**src/rtl/memory_arbiter_pkg.sv**
```systemverilog
// Shared constants and types for the two-client memory arbiter.
// The read tag travels alongside each read so its data returns to the right client.
package memory_arbiter_pkg;

  localparam int DEFAULT_ADDR_W = 4;
  localparam int DEFAULT_DATA_W = 8;

  localparam logic CLIENT0 = 1'b0;
  localparam logic CLIENT1 = 1'b1;

  typedef struct packed {
    logic valid;
    logic client;
  } read_tag_t;

  localparam read_tag_t TAG_NONE = '{valid: 1'b0, client: CLIENT0};

endpackage

```
**src/rtl/rr_arbiter_2.sv**
```systemverilog
// Two-way round-robin selector: masks out clients whose grant is still showing,
// then picks one winner (one-hot) and flips the priority pointer past it.
module rr_arbiter_2
  import memory_arbiter_pkg::*;
(
  input  logic       clk,
  input  logic       rst,
  input  logic [1:0] req,
  input  logic [1:0] busy,
  output logic [1:0] grant
);

  logic [1:0] eligible;
  logic       ptr_reg;

  // A request seen while its own grant is high is the already-served one.
  assign eligible = req & ~busy;

  always_comb begin
    grant = eligible;
    if (eligible == 2'b11) begin
      grant = (ptr_reg == CLIENT1) ? 2'b10 : 2'b01;
    end
  end

  always_ff @(posedge clk or posedge rst) begin
    if (rst) begin
      ptr_reg <= CLIENT0;
    end else if (grant[0]) begin
      ptr_reg <= CLIENT1;
    end else if (grant[1]) begin
      ptr_reg <= CLIENT0;
    end
  end

endmodule

```
**src/rtl/memory_arbiter.sv**
```systemverilog
// Shares one registered-read dual-port memory between two req/gnt clients.
// Reads return on rdata with a per-client rvalid three cycles after the request is sampled.
module memory_arbiter
  import memory_arbiter_pkg::*;
#(
  parameter int ADDR_W = DEFAULT_ADDR_W,
  parameter int DATA_W = DEFAULT_DATA_W
) (
  input  logic              clk,
  input  logic              rst,
  input  logic              req0,
  input  logic              req1,
  input  logic              we0,
  input  logic              we1,
  input  logic [ADDR_W-1:0] addr0,
  input  logic [ADDR_W-1:0] addr1,
  input  logic [DATA_W-1:0] wdata0,
  input  logic [DATA_W-1:0] wdata1,
  output logic              gnt0,
  output logic              gnt1,
  output logic              rvalid0,
  output logic              rvalid1,
  output logic [DATA_W-1:0] rdata,
  output logic              mem_w_en,
  output logic              mem_r_en,
  output logic [ADDR_W-1:0] mem_w_addr,
  output logic [ADDR_W-1:0] mem_r_addr,
  output logic [DATA_W-1:0] mem_w_data,
  input  logic [DATA_W-1:0] mem_r_data
);

  logic [1:0]        grant;
  logic              any_grant;
  logic              sel;
  logic              sel_we;
  logic [ADDR_W-1:0] sel_addr;
  logic [DATA_W-1:0] sel_wdata;

  // issue_tag sits beside the grant; tag_s1/tag_s2 follow the memory's two-cycle read.
  read_tag_t issue_tag_reg;
  read_tag_t tag_s1_reg;
  read_tag_t tag_s2_reg;

  rr_arbiter_2 u_rr (
    .clk   (clk),
    .rst   (rst),
    .req   ({req1, req0}),
    .busy  ({gnt1, gnt0}),
    .grant (grant)
  );

  assign any_grant = |grant;
  assign sel       = grant[1] ? CLIENT1 : CLIENT0;
  assign sel_we    = (sel == CLIENT1) ? we1    : we0;
  assign sel_addr  = (sel == CLIENT1) ? addr1  : addr0;
  assign sel_wdata = (sel == CLIENT1) ? wdata1 : wdata0;

  always_ff @(posedge clk or posedge rst) begin
    if (rst) begin
      gnt0       <= 1'b0;
      gnt1       <= 1'b0;
      mem_w_en   <= 1'b0;
      mem_r_en   <= 1'b0;
      mem_w_addr <= '0;
      mem_w_data <= '0;
      mem_r_addr <= '0;
    end else begin
      gnt0     <= grant[0];
      gnt1     <= grant[1];
      mem_w_en <= any_grant & sel_we;
      mem_r_en <= any_grant & ~sel_we;
      if (any_grant && sel_we) begin
        mem_w_addr <= sel_addr;
        mem_w_data <= sel_wdata;
      end
      if (any_grant && !sel_we) begin
        mem_r_addr <= sel_addr;
      end
    end
  end

  always_ff @(posedge clk or posedge rst) begin
    if (rst) begin
      issue_tag_reg <= TAG_NONE;
      tag_s1_reg    <= TAG_NONE;
      tag_s2_reg    <= TAG_NONE;
    end else begin
      issue_tag_reg <= '{valid: any_grant & ~sel_we, client: sel};
      tag_s1_reg    <= issue_tag_reg;
      tag_s2_reg    <= tag_s1_reg;
    end
  end

  always_ff @(posedge clk or posedge rst) begin
    if (rst) begin
      rvalid0 <= 1'b0;
      rvalid1 <= 1'b0;
      rdata   <= '0;
    end else begin
      rvalid0 <= tag_s2_reg.valid & (tag_s2_reg.client == CLIENT0);
      rvalid1 <= tag_s2_reg.valid & (tag_s2_reg.client == CLIENT1);
      if (tag_s2_reg.valid) begin
        rdata <= mem_r_data;
      end
    end
  end

endmodule

```
**config.mk**
```make
export PLATFORM = ihp-sg13g2
export DESIGN_NAME = memory_arbiter
export DESIGN_NICKNAME = d
export VERILOG_FILES = /design/src/rtl/memory_arbiter_pkg.sv /design/src/rtl/rr_arbiter_2.sv /design/src/rtl/memory_arbiter.sv
export SDC_FILE = /design/constraint.sdc
export NUM_CORES = 1
export LEC_CHECK = 0
export ABC_AREA = 1
export ABC_CLOCK_PERIOD_IN_PS = 3000
export BUFFER_PORTS_ARGS = -buffer_cell sg13g2_buf_2
export CAP_MARGIN = 20
export CORE_MARGIN = 25
export CORE_UTILIZATION = 35
export CTS_CLUSTER_SIZE = 7
export DETAILED_ROUTE_END_ITERATION = 8
export PLACE_DENSITY = 0.61
export SLEW_MARGIN = 20
export SYNTH_ARGS = -nofsm -noshare
export SYNTH_HDL_FRONTEND = slang
export SYNTH_SLANG_ARGS = --single-unit
```
**constraint.sdc**
```tcl
create_clock -name clk -period 3 [get_ports clk]
set_clock_uncertainty 0.1 [all_clocks]
set_input_delay 0.6 -clock clk [delete_from_list [all_inputs] [get_ports clk]]
set_output_delay 0.6 -clock clk [all_outputs]
set_load 0.05 [all_outputs]
```
==> results of run 1 <==
## layout make-up
class / count / share of cell area (%)
timing repair buffer: 82 / 19.68
inverter: 11 / 1.694
multi-input combinational: 111 / 27.20
sequential: 35 / 47.09
clock inverter: 5 / 0.7474
clock buffer: 9 / 3.587
## worst paths after layout
| check | startpoint | end | cells after the start |
|---|---|---|---|
| setup / recovery | req1 | mem_w_data[7]$_DFFE_PP0P_ | 10 |
| hold / removal | tag_s1_reg[0]$_DFF_PP0_ | tag_s2_reg[0]$_DFF_PP0_ | 0 |
| setup reg to reg | gnt1$_DFF_PP0_ | mem_w_data[7]$_DFFE_PP0P_ | 8 |
| hold reg to reg | tag_s1_reg[0]$_DFF_PP0_ | tag_s2_reg[0]$_DFF_PP0_ | 0 |
| max in group asynchronous | rst | mem_w_addr[0]$_DFFE_PP0P_ | 4 |
| min in group asynchronous | rst | rdata[2]$_DFFE_PP0P_ | 2 |
## per-layer routing
| layer | global-route usage [%] | part of all wire (%) | wire length, µm |
|---|---|---|---|
| Metal4 | 0 | 0.85 | 55 |
| Metal2 | 12.10 | 54 | 3460 |
| Metal5 | 0 | 0 | 0 |
| Metal3 | 7.640 | 45 | 2919 |
## worst max-delay path, stage by stage
cell,delay (ns)
buf_2,0.06
inv_2,0.03
nor2_2,0.10
buf_1,0.16
nand2_2,0.08
nand2_1,0.05
nand3_1,0.23
buf_1,0.20
nand2_1,0.06
nand2_1,0.05
## report_power, final
| part | internal [W] | total [W] | switching, W |
|---|---|---|---|
| clock | 0.000115 | 0.000224 | 0.000109 |
| combinational | 0.000139 | 0.000455 | 0.000316 |
| sequential | 0.000800 | 0.000839 | 0.0000397 |
## through the flow
stage | std cells | util (%) | area (µm²) | hold slack [ns]
2_1_floorplan | 167 | - | 2858 | 0.08358
3_3_place_gp | 239 | 44.64 | 3484 | 0.08402
3_5_place_dp | 239 | 44.64 | 3484 | 0.08422
4_1_cts | 253 | 46.66 | 3642 | 0.09440
5_1_grt | 253 | 46.66 | 3642 | 0.09961
6_report | 253 | 46.66 | 3642 | 0.09439
## Yosys cell counts
| master | instances |
|---|---|
| dfrbpq_1 | 35 |
| a21oi_1 | 1 |
| nand2_2 | 1 |
| o21ai_1 | 2 |
| buf_2 | 6 |
| mux2_1 | 8 |
| nand3_1 | 46 |
| buf_1 | 3 |
| inv_2 | 1 |
| nor2_2 | 1 |
| inv_1 | 10 |
| nand2_1 | 51 |
| nor2b_1 | 1 |
| buf_4 | 1 |
## placed cells by master (no fill, tap or decap), drive strengths merged
cell	count
nor2	1
a21oi	1
nor2b	1
nand2	52
buf	91
dfrbpq	35
mux2	8
nand3	46
o21ai	2
inv	16
## cell families after synthesis
logic type	Yosys count	synth area share, %
and+or+nand+nor	100	28.63
muxes	8	5.079
DFF	35	60.00
buffers and inverters	21	5.333
AOI/OAI and AO/OA	3	0.9524
==> impl_metrics.ini, run 1 <==
[die]
die_h_um = 140.4
io_pins = 68
std_cell_rows = 23
taps = 0
die-width_um = 140.4
initial_core_util_pct = 36.62
fp.dieArea_um2 = 19700
core_um2 = 7804

[clock_network]
path_clk_slew_ns = 0.04
clock-sinks = 35
numCtsBuffers = 9
cts_hold_buf = 0
clock_latency_ns = 0.23
postCtsSetupBuffers = 0
cts_tree = done
clockRootBuffer = buf_4
cts_resized = 0
htreeDepth = 3
cts.path.max_buffers = 2

[route]
wirelength_um = 6434
drcViolationCount = 0
vias = 1328
vias_per_cell = 5.249
first_pass_iters = 4
antenna_left = 0
drt_iter0_drc = 65
wire_per_inst_um = 25.43

[sta]
fin_setup_tns_ns = 0
worst_slew_pin_slew_ns = 0.2630
drv_fanout = 0
setup_viol = 0
fin_ws_ns = 1.377
min_period_ns = 1.623
maxSlewHeadroom_pct = 89.51
fin_crit_sh_pct = 54.11
max_freq_mhz = 616.1
rsz0062_at_grt = no
hold_violations = 0
final_max_slew_viol_count = 0

[global_route]
grt_pass1_wl_um = 9748
grt_max_degree = 9
grt.total_usage_pct = 4.808
antenna_found_initial = 0
grt.overflow.total = 0
grt_pass1_vias = 1442

[yosys]
netlist_instances = 167
synth.area.top_cells = dfrbpq_1 60%, nand3_1 15%, nand2_1 13%
ys_warn_count = 1
netlist_area_um2 = 2858
yosysTopAreaCell = dfrbpq_1
syn_area_per_cell_um2 = 17.11
yosysSeqAreaShare_pct = 60.00
synthesis.nets = 205
yosysTopAreaCellShare_pct = 60.00
ys_types = 14
yosys_register_bits = 35

[worst_setup_path]
endpoint_kind = register
arrival_ns = 1.64
critPathMaxFanout = 8
worstSetupPathType = in2reg
cp-start-kind = primary input
required_ns = 3.01
ff2ff_setup_slack_ns = 1.59

[pwr]
p_leak_nw = 277.2
irDropWorstVdd_v = 0.002436
power.density_nw_per_um2 = 417.0
power_w = 0.001519

[worst_hold_path]
min_path_type = reg2reg

[place]
dp_slack_ns = 1.145
hpwlAfterDp_um = 5361
gp_congestion = 0.5323
port_buffers = 67

[cells_and_area]
multi_input_area_um2 = 990.7
insertedDiodeCount = 0
area_growth_pct = 27.43
regArea_um2 = 1715
drive_gt1_share_pct = 31.23
top_regs = mem_w_data x8, rdata x8
nets = 288
fill_cells = 483

[job]
max_cap_violations = 0

[status]
status = completed
(Power assumes the default switching activity.)
==> run 2, diff against run 1 <==
Settings changed: ABC_CLOCK_PERIOD_IN_PS 3000 to 1300, PLACE_DENSITY 0.61 to 0.63.
Clock period 3 ns to 1.3 ns, I/O delays scaled along.
==> run 2 against run 1 <==
Critical path depth fell by 2; final cell count rose by 2.4%; utilization rose by 1.4 points; die area did not move; first-iteration DRC count fell by 6.2%; combinational power rose by 140%; register-to-register slack got worse by 1.5 ns; power rose by 130%; critical path type is now reg2reg; critical endpoint is now mem_w_data[6]$_DFFE_PP0P_; highest routed layer unchanged.
==> impl_metrics.ini, run 2 (synthesis gave the netlist of run 1 again) <==
[cells_and_area]
multi_input_area_um2 = 990.7
top_regs = mem_w_data x8, rdata x8
final_util_pct = 48.06
regArea_um2 = 1715
drive_gt1_share_pct = 32.82
fill_cells = 477
insertedDiodeCount = 0
area_growth_pct = 31.24
final_area_um2 = 3750
nets = 294
layout_common_cells = 68 x buf_2, 51 x nand2_1, 46 x nand3_1
final_common_cell = buf_2

[die]
io_pins = 68
fp.dieArea_um2 = 19700
core_um2 = 7804
initial_core_util_pct = 36.62
taps = 0
die_h_um = 140.4
die-width_um = 140.4
std_cell_rows = 23

[sta]
rsz0062_at_grt = no
maxSlewHeadroom_pct = 90.82
max_freq_mhz = 858.7
worst_slew_pin_slew_ns = 0.2303
fin_setup_tns_ns = 0
min_period_ns = 1.165
setup_viol = 0
drv_fanout = 0
fin_crit_sh_pct = 89.58
final_max_slew_viol_count = 0
hold_violations = 0

[worst_setup_path]
required_ns = 1.31
rr_startpoint = u_rr.ptr_reg$_DFFE_PP0P_
r2r-end = mem_w_data[6]$_DFFE_PP0P_
cp-startpoint = u_rr.ptr_reg$_DFFE_PP0P_
critPathMaxFanout = 8
ff2ff_setup_slack_ns = 0.14
arrival_ns = 1.17
critical_path.endpoint = mem_w_data[6]$_DFFE_PP0P_
worstRegToRegCells = 8
endpoint_kind = register
worstSetupPathType = reg2reg
cp-start-kind = register

[route]
vias_per_cell = 5.398
first_pass_iters = 4
wire_per_inst_um = 25.76
vias = 1398
drcViolationCount = 0
antenna_left = 0
wirelength_um = 6672
drt_iter0_drc = 61

[global_route]
antenna_found_initial = 0
grt_pass1_vias = 1491
grt_pass1_wl_um = 10100
grt_max_degree = 9
grt.total_usage_pct = 4.798
grt.overflow.total = 0

[place]
place_area_um2 = 3593
hpwlAfterDp_um = 5495
gp_congestion = 0.5384
port_buffers = 67

[clock_network]
clock_latency_ns = 0.23
path_clk_slew_ns = 0.04
htreeDepth = 3
cts.path.max_buffers = 2
numCtsBuffers = 9
clockRootBuffer = buf_4
postCtsSetupBuffers = 0
cts_hold_buf = 0
cts_resized = 0
clock-sinks = 35
cts_tree = done

[job]
max_cap_violations = 0

[pwr]
p_leak_nw = 272.2
irDropWorstVdd_v = 0.02443
power.density_nw_per_um2 = 943.9

[status]
status = completed

[worst_hold_path]
min_path_type = reg2reg
[run 2: cell types whose count changed in the layout (fill, tap and decap cells not counted)]
cell | previous run | this run
buf_8 | 0 | 3
buf_4 | 9 | 11
buf_2 | 67 | 68
[run 2: layout make-up]
cell class,instances,share of cell area [%]
inverter,11,1.645
clock buffer,9,3.483
multi-input combinational,111,26.42
clock inverter,5,0.7257
timing repair buffer,88,22.01
sequential,35,45.72
[run 2: report_power, final]
part	internal, W	switching, W	total, W
combinational	0.000343	0.000736	0.00108
clock	0.000265	0.000257	0.000522
sequential	0.00185	0.0000933	0.00194
[run 2: metrics by stage]
stage	power (W)	std cells	hold WS (ns)	worst slack [ns]
floorplan	0.002678	167	0.08358	0.1247
global placement	0.003048	245	0.08472	0.06385
detailed placement	0.003058	245	0.08422	0.06473
CTS	0.003584	259	0.09420	0.1295
global route	0.003713	259	0.09701	0.006982
finish	0.003540	259	0.09391	0.1355
[run 2: how the worst min path moves through the flow]
stage,from,depth (start not counted),slack (ns),to
floorplan,tag_s1_reg[0]$_DFF_PP0_,0,0.08,tag_s2_reg[0]$_DFF_PP0_
global placement,tag_s1_reg[1]$_DFF_PP0_,0,0.08,tag_s2_reg[1]$_DFF_PP0_
detailed placement,tag_s1_reg[1]$_DFF_PP0_,0,0.08,tag_s2_reg[1]$_DFF_PP0_
CTS,tag_s1_reg[0]$_DFF_PP0_,0,0.09,tag_s2_reg[0]$_DFF_PP0_
global route,tag_s1_reg[0]$_DFF_PP0_,0,0.1,tag_s2_reg[0]$_DFF_PP0_
finish,tag_s1_reg[1]$_DFF_PP0_,0,0.09,tag_s2_reg[1]$_DFF_PP0_
[run 2: worst max-delay path: stages, from the launching register on]
cell	delay, ns
dfrbpq_1	0.20
inv_1	0.05
nand3_1	0.18
nand2_2	0.07
nand2_1	0.07
nand2_1	0.11
buf_8	0.11
nand3_1	0.09
nand2_1	0.05
[run 2: layer usage]
layer   routed length, µm  track usage, %
Metal2               3472           11.42
Metal3               3148           8.126
Metal4                 50               0
Metal5                  0               0
==> run 3, diff against run 2 <==
Settings changed: CORE_ASPECT_RATIO set to 1.4.
==> run 3 against run 2 <==
Utilization fell by 0.36 points; critical endpoint is now mem_w_data[5]$_DFFE_PP0P_; non-clock buffer count fell by 1; highest routed layer unchanged; worst setup slack improved by 0.0099 ns; global-route usage fell by 0.14 points; critical path depth fell by 1.
==> impl_metrics.ini, run 3 (synthesis gave the netlist of run 1 again) <==
[status]
status = completed

[sta]
hold_violations = 0
max_freq_mhz = 866.1
worst_slew_pin_slew_ns = 0.2330
setup_viol = 0
final_max_slew_viol_count = 0
drv_fanout = 0
min_period_ns = 1.155
hold-worst-slack_ns = 0.09688
fin_setup_tns_ns = 0
fin_crit_sh_pct = 88.82
maxSlewHeadroom_pct = 90.71
rsz0062_at_grt = no

[cells_and_area]
nets = 293
fill_cells = 483
area_growth_pct = 29.21
regArea_um2 = 1715
final_common_cell = buf_2
layout_common_cells = 71 x buf_2, 51 x nand2_1, 46 x nand3_1
drive_gt1_share_pct = 32.56
top_regs = mem_w_data x8, rdata x8
multi_input_area_um2 = 990.7
insertedDiodeCount = 0

[worst_setup_path]
endpoint_kind = register
ff2ff_setup_slack_ns = 0.15
path_cells = nor2_2 -> buf_1 -> buf_2 -> nand3_1 -> nand2_1 -> nand3_1 -> nand2_1
critPathMaxFanout = 8
required_ns = 1.30
cp-start-kind = register
worstSetupPathType = reg2reg
rr_startpoint = gnt1$_DFF_PP0_
worstRegToRegCells = 7
cp_slowest_cell = dfrbpq_1
r2r-end = mem_w_data[5]$_DFFE_PP0P_
cp-startpoint = gnt1$_DFF_PP0_
crit_family = simple AND/OR/NAND/NOR gates
arrival_ns = 1.16
cp_num_buf_inv = 2
max_stage_delay_ns = 0.22

[clock_network]
clock-sinks = 35
cts_hold_buf = 0
numCtsBuffers = 9
cts.path.max_buffers = 2
htreeDepth = 3
path_clk_slew_ns = 0.04
clockRootBuffer = buf_4
clock_latency_ns = 0.22
cts_tree = done

[global_route]
grt_pass1_wl_um = 9662
antenna_found_initial = 0
metal3_usage_pct = 7.936
metal4_usage_pct = 0
grt.overflow.total = 0
gr-max-usage-layer = Metal2
grt_use_metal2_pct = 11.01
grt.total_usage_pct = 4.653
grt_pass1_vias = 1461
grt_max_degree = 9

[die]
initial_core_util_pct = 36.92
std_cell_rows = 27
die_h_um = 156.9
taps = 0
io_pins = 68
core_um2 = 7740
fp.dieArea_um2 = 19830
die-width_um = 126.4

[worst_hold_path]
worstHoldStart = tag_s1_reg[1]$_DFF_PP0_
holdPathStages = 0
holdPathEnd = tag_s2_reg[1]$_DFF_PP0_
min_path_type = reg2reg

[pwr]
power.density_nw_per_um2 = 952.0
irDropWorstVdd_v = 0.01327
p_leak_nw = 268.7

[route]
drcViolationCount = 0
drt_iter0_drc = 50
vias_per_cell = 5.236
wirelength_um = 6423
antenna_left = 0
wire_per_inst_um = 24.90
vias = 1351
first_pass_iters = 3

[place]
port_buffers = 67
gp_congestion = 0.5300
hpwlAfterDp_um = 5396

[job]
max_cap_violations = 0
-- run 3: worst max path at each step --
stage	depth (start not counted)	endpoint
floorplan	1	gnt0$_DFF_PP0_
global placement	9	mem_w_data[1]$_DFFE_PP0P_
detailed placement	9	mem_w_data[5]$_DFFE_PP0P_
CTS	8	mem_w_data[4]$_DFFE_PP0P_
global route	7	mem_w_data[5]$_DFFE_PP0P_
finish	7	mem_w_data[5]$_DFFE_PP0P_
-- run 3: cell type report --
class / instances / area share [%]
timing repair buffer: 87 / 20.79
clock buffer: 9 / 3.538
clock inverter: 5 / 0.7371
inverter: 11 / 1.671
multi-input combinational: 111 / 26.83
sequential: 35 / 46.44
-- run 3: repair_timing --
item	in CTS	in global routing
setup endpoints to repair	0	5
setup buffers	0	0
resized for setup	0	2
-- run 3: worst register-to-register path: stages, from the launching register on --
cell	delay, ns
dfrbpq_1	0.22
nor2_2	0.15
buf_1	0.15
buf_2	0.14
nand3_1	0.09
nand2_1	0.05
nand3_1	0.09
nand2_1	0.04
-- run 3: power breakdown --
| part | total (W) | switching, W | internal, W |
|---|---|---|---|
| registers | 0.00194 | 0.0000905 | 0.00185 |
| logic | 0.00106 | 0.000732 | 0.000332 |
| clock network | 0.000515 | 0.000250 | 0.000265 |
-- run 3: metal layers --
metal / vias to the layer above / share of wire (%) / wire [µm]
Metal5: - / 0 / 0
Metal4: 0 / 0.25 / 16
Metal2: 589 / 51 / 3267
Metal3: 6 / 49 / 3140
Metal1: 756 / - / -
-- run 3: metrics by stage --
| step | utilization, % | setup WS, ns | instance area (µm²) | power, W | cells |
|---|---|---|---|---|---|
| after global placement | 45.62 | 0.06246 | 3531 | 0.003029 | 244 |
| final | 47.70 | 0.1454 | 3692 | 0.003515 | 258 |
| after CTS | 47.66 | 0.1193 | 3689 | 0.003558 | 258 |
| after floorplan | - | 0.1247 | 2858 | 0.002678 | 167 |
| after global routing | 47.70 | 0.005404 | 3692 | 0.003693 | 258 |
| after detailed placement | 45.62 | 0.02957 | 3531 | 0.003038 | 244 |
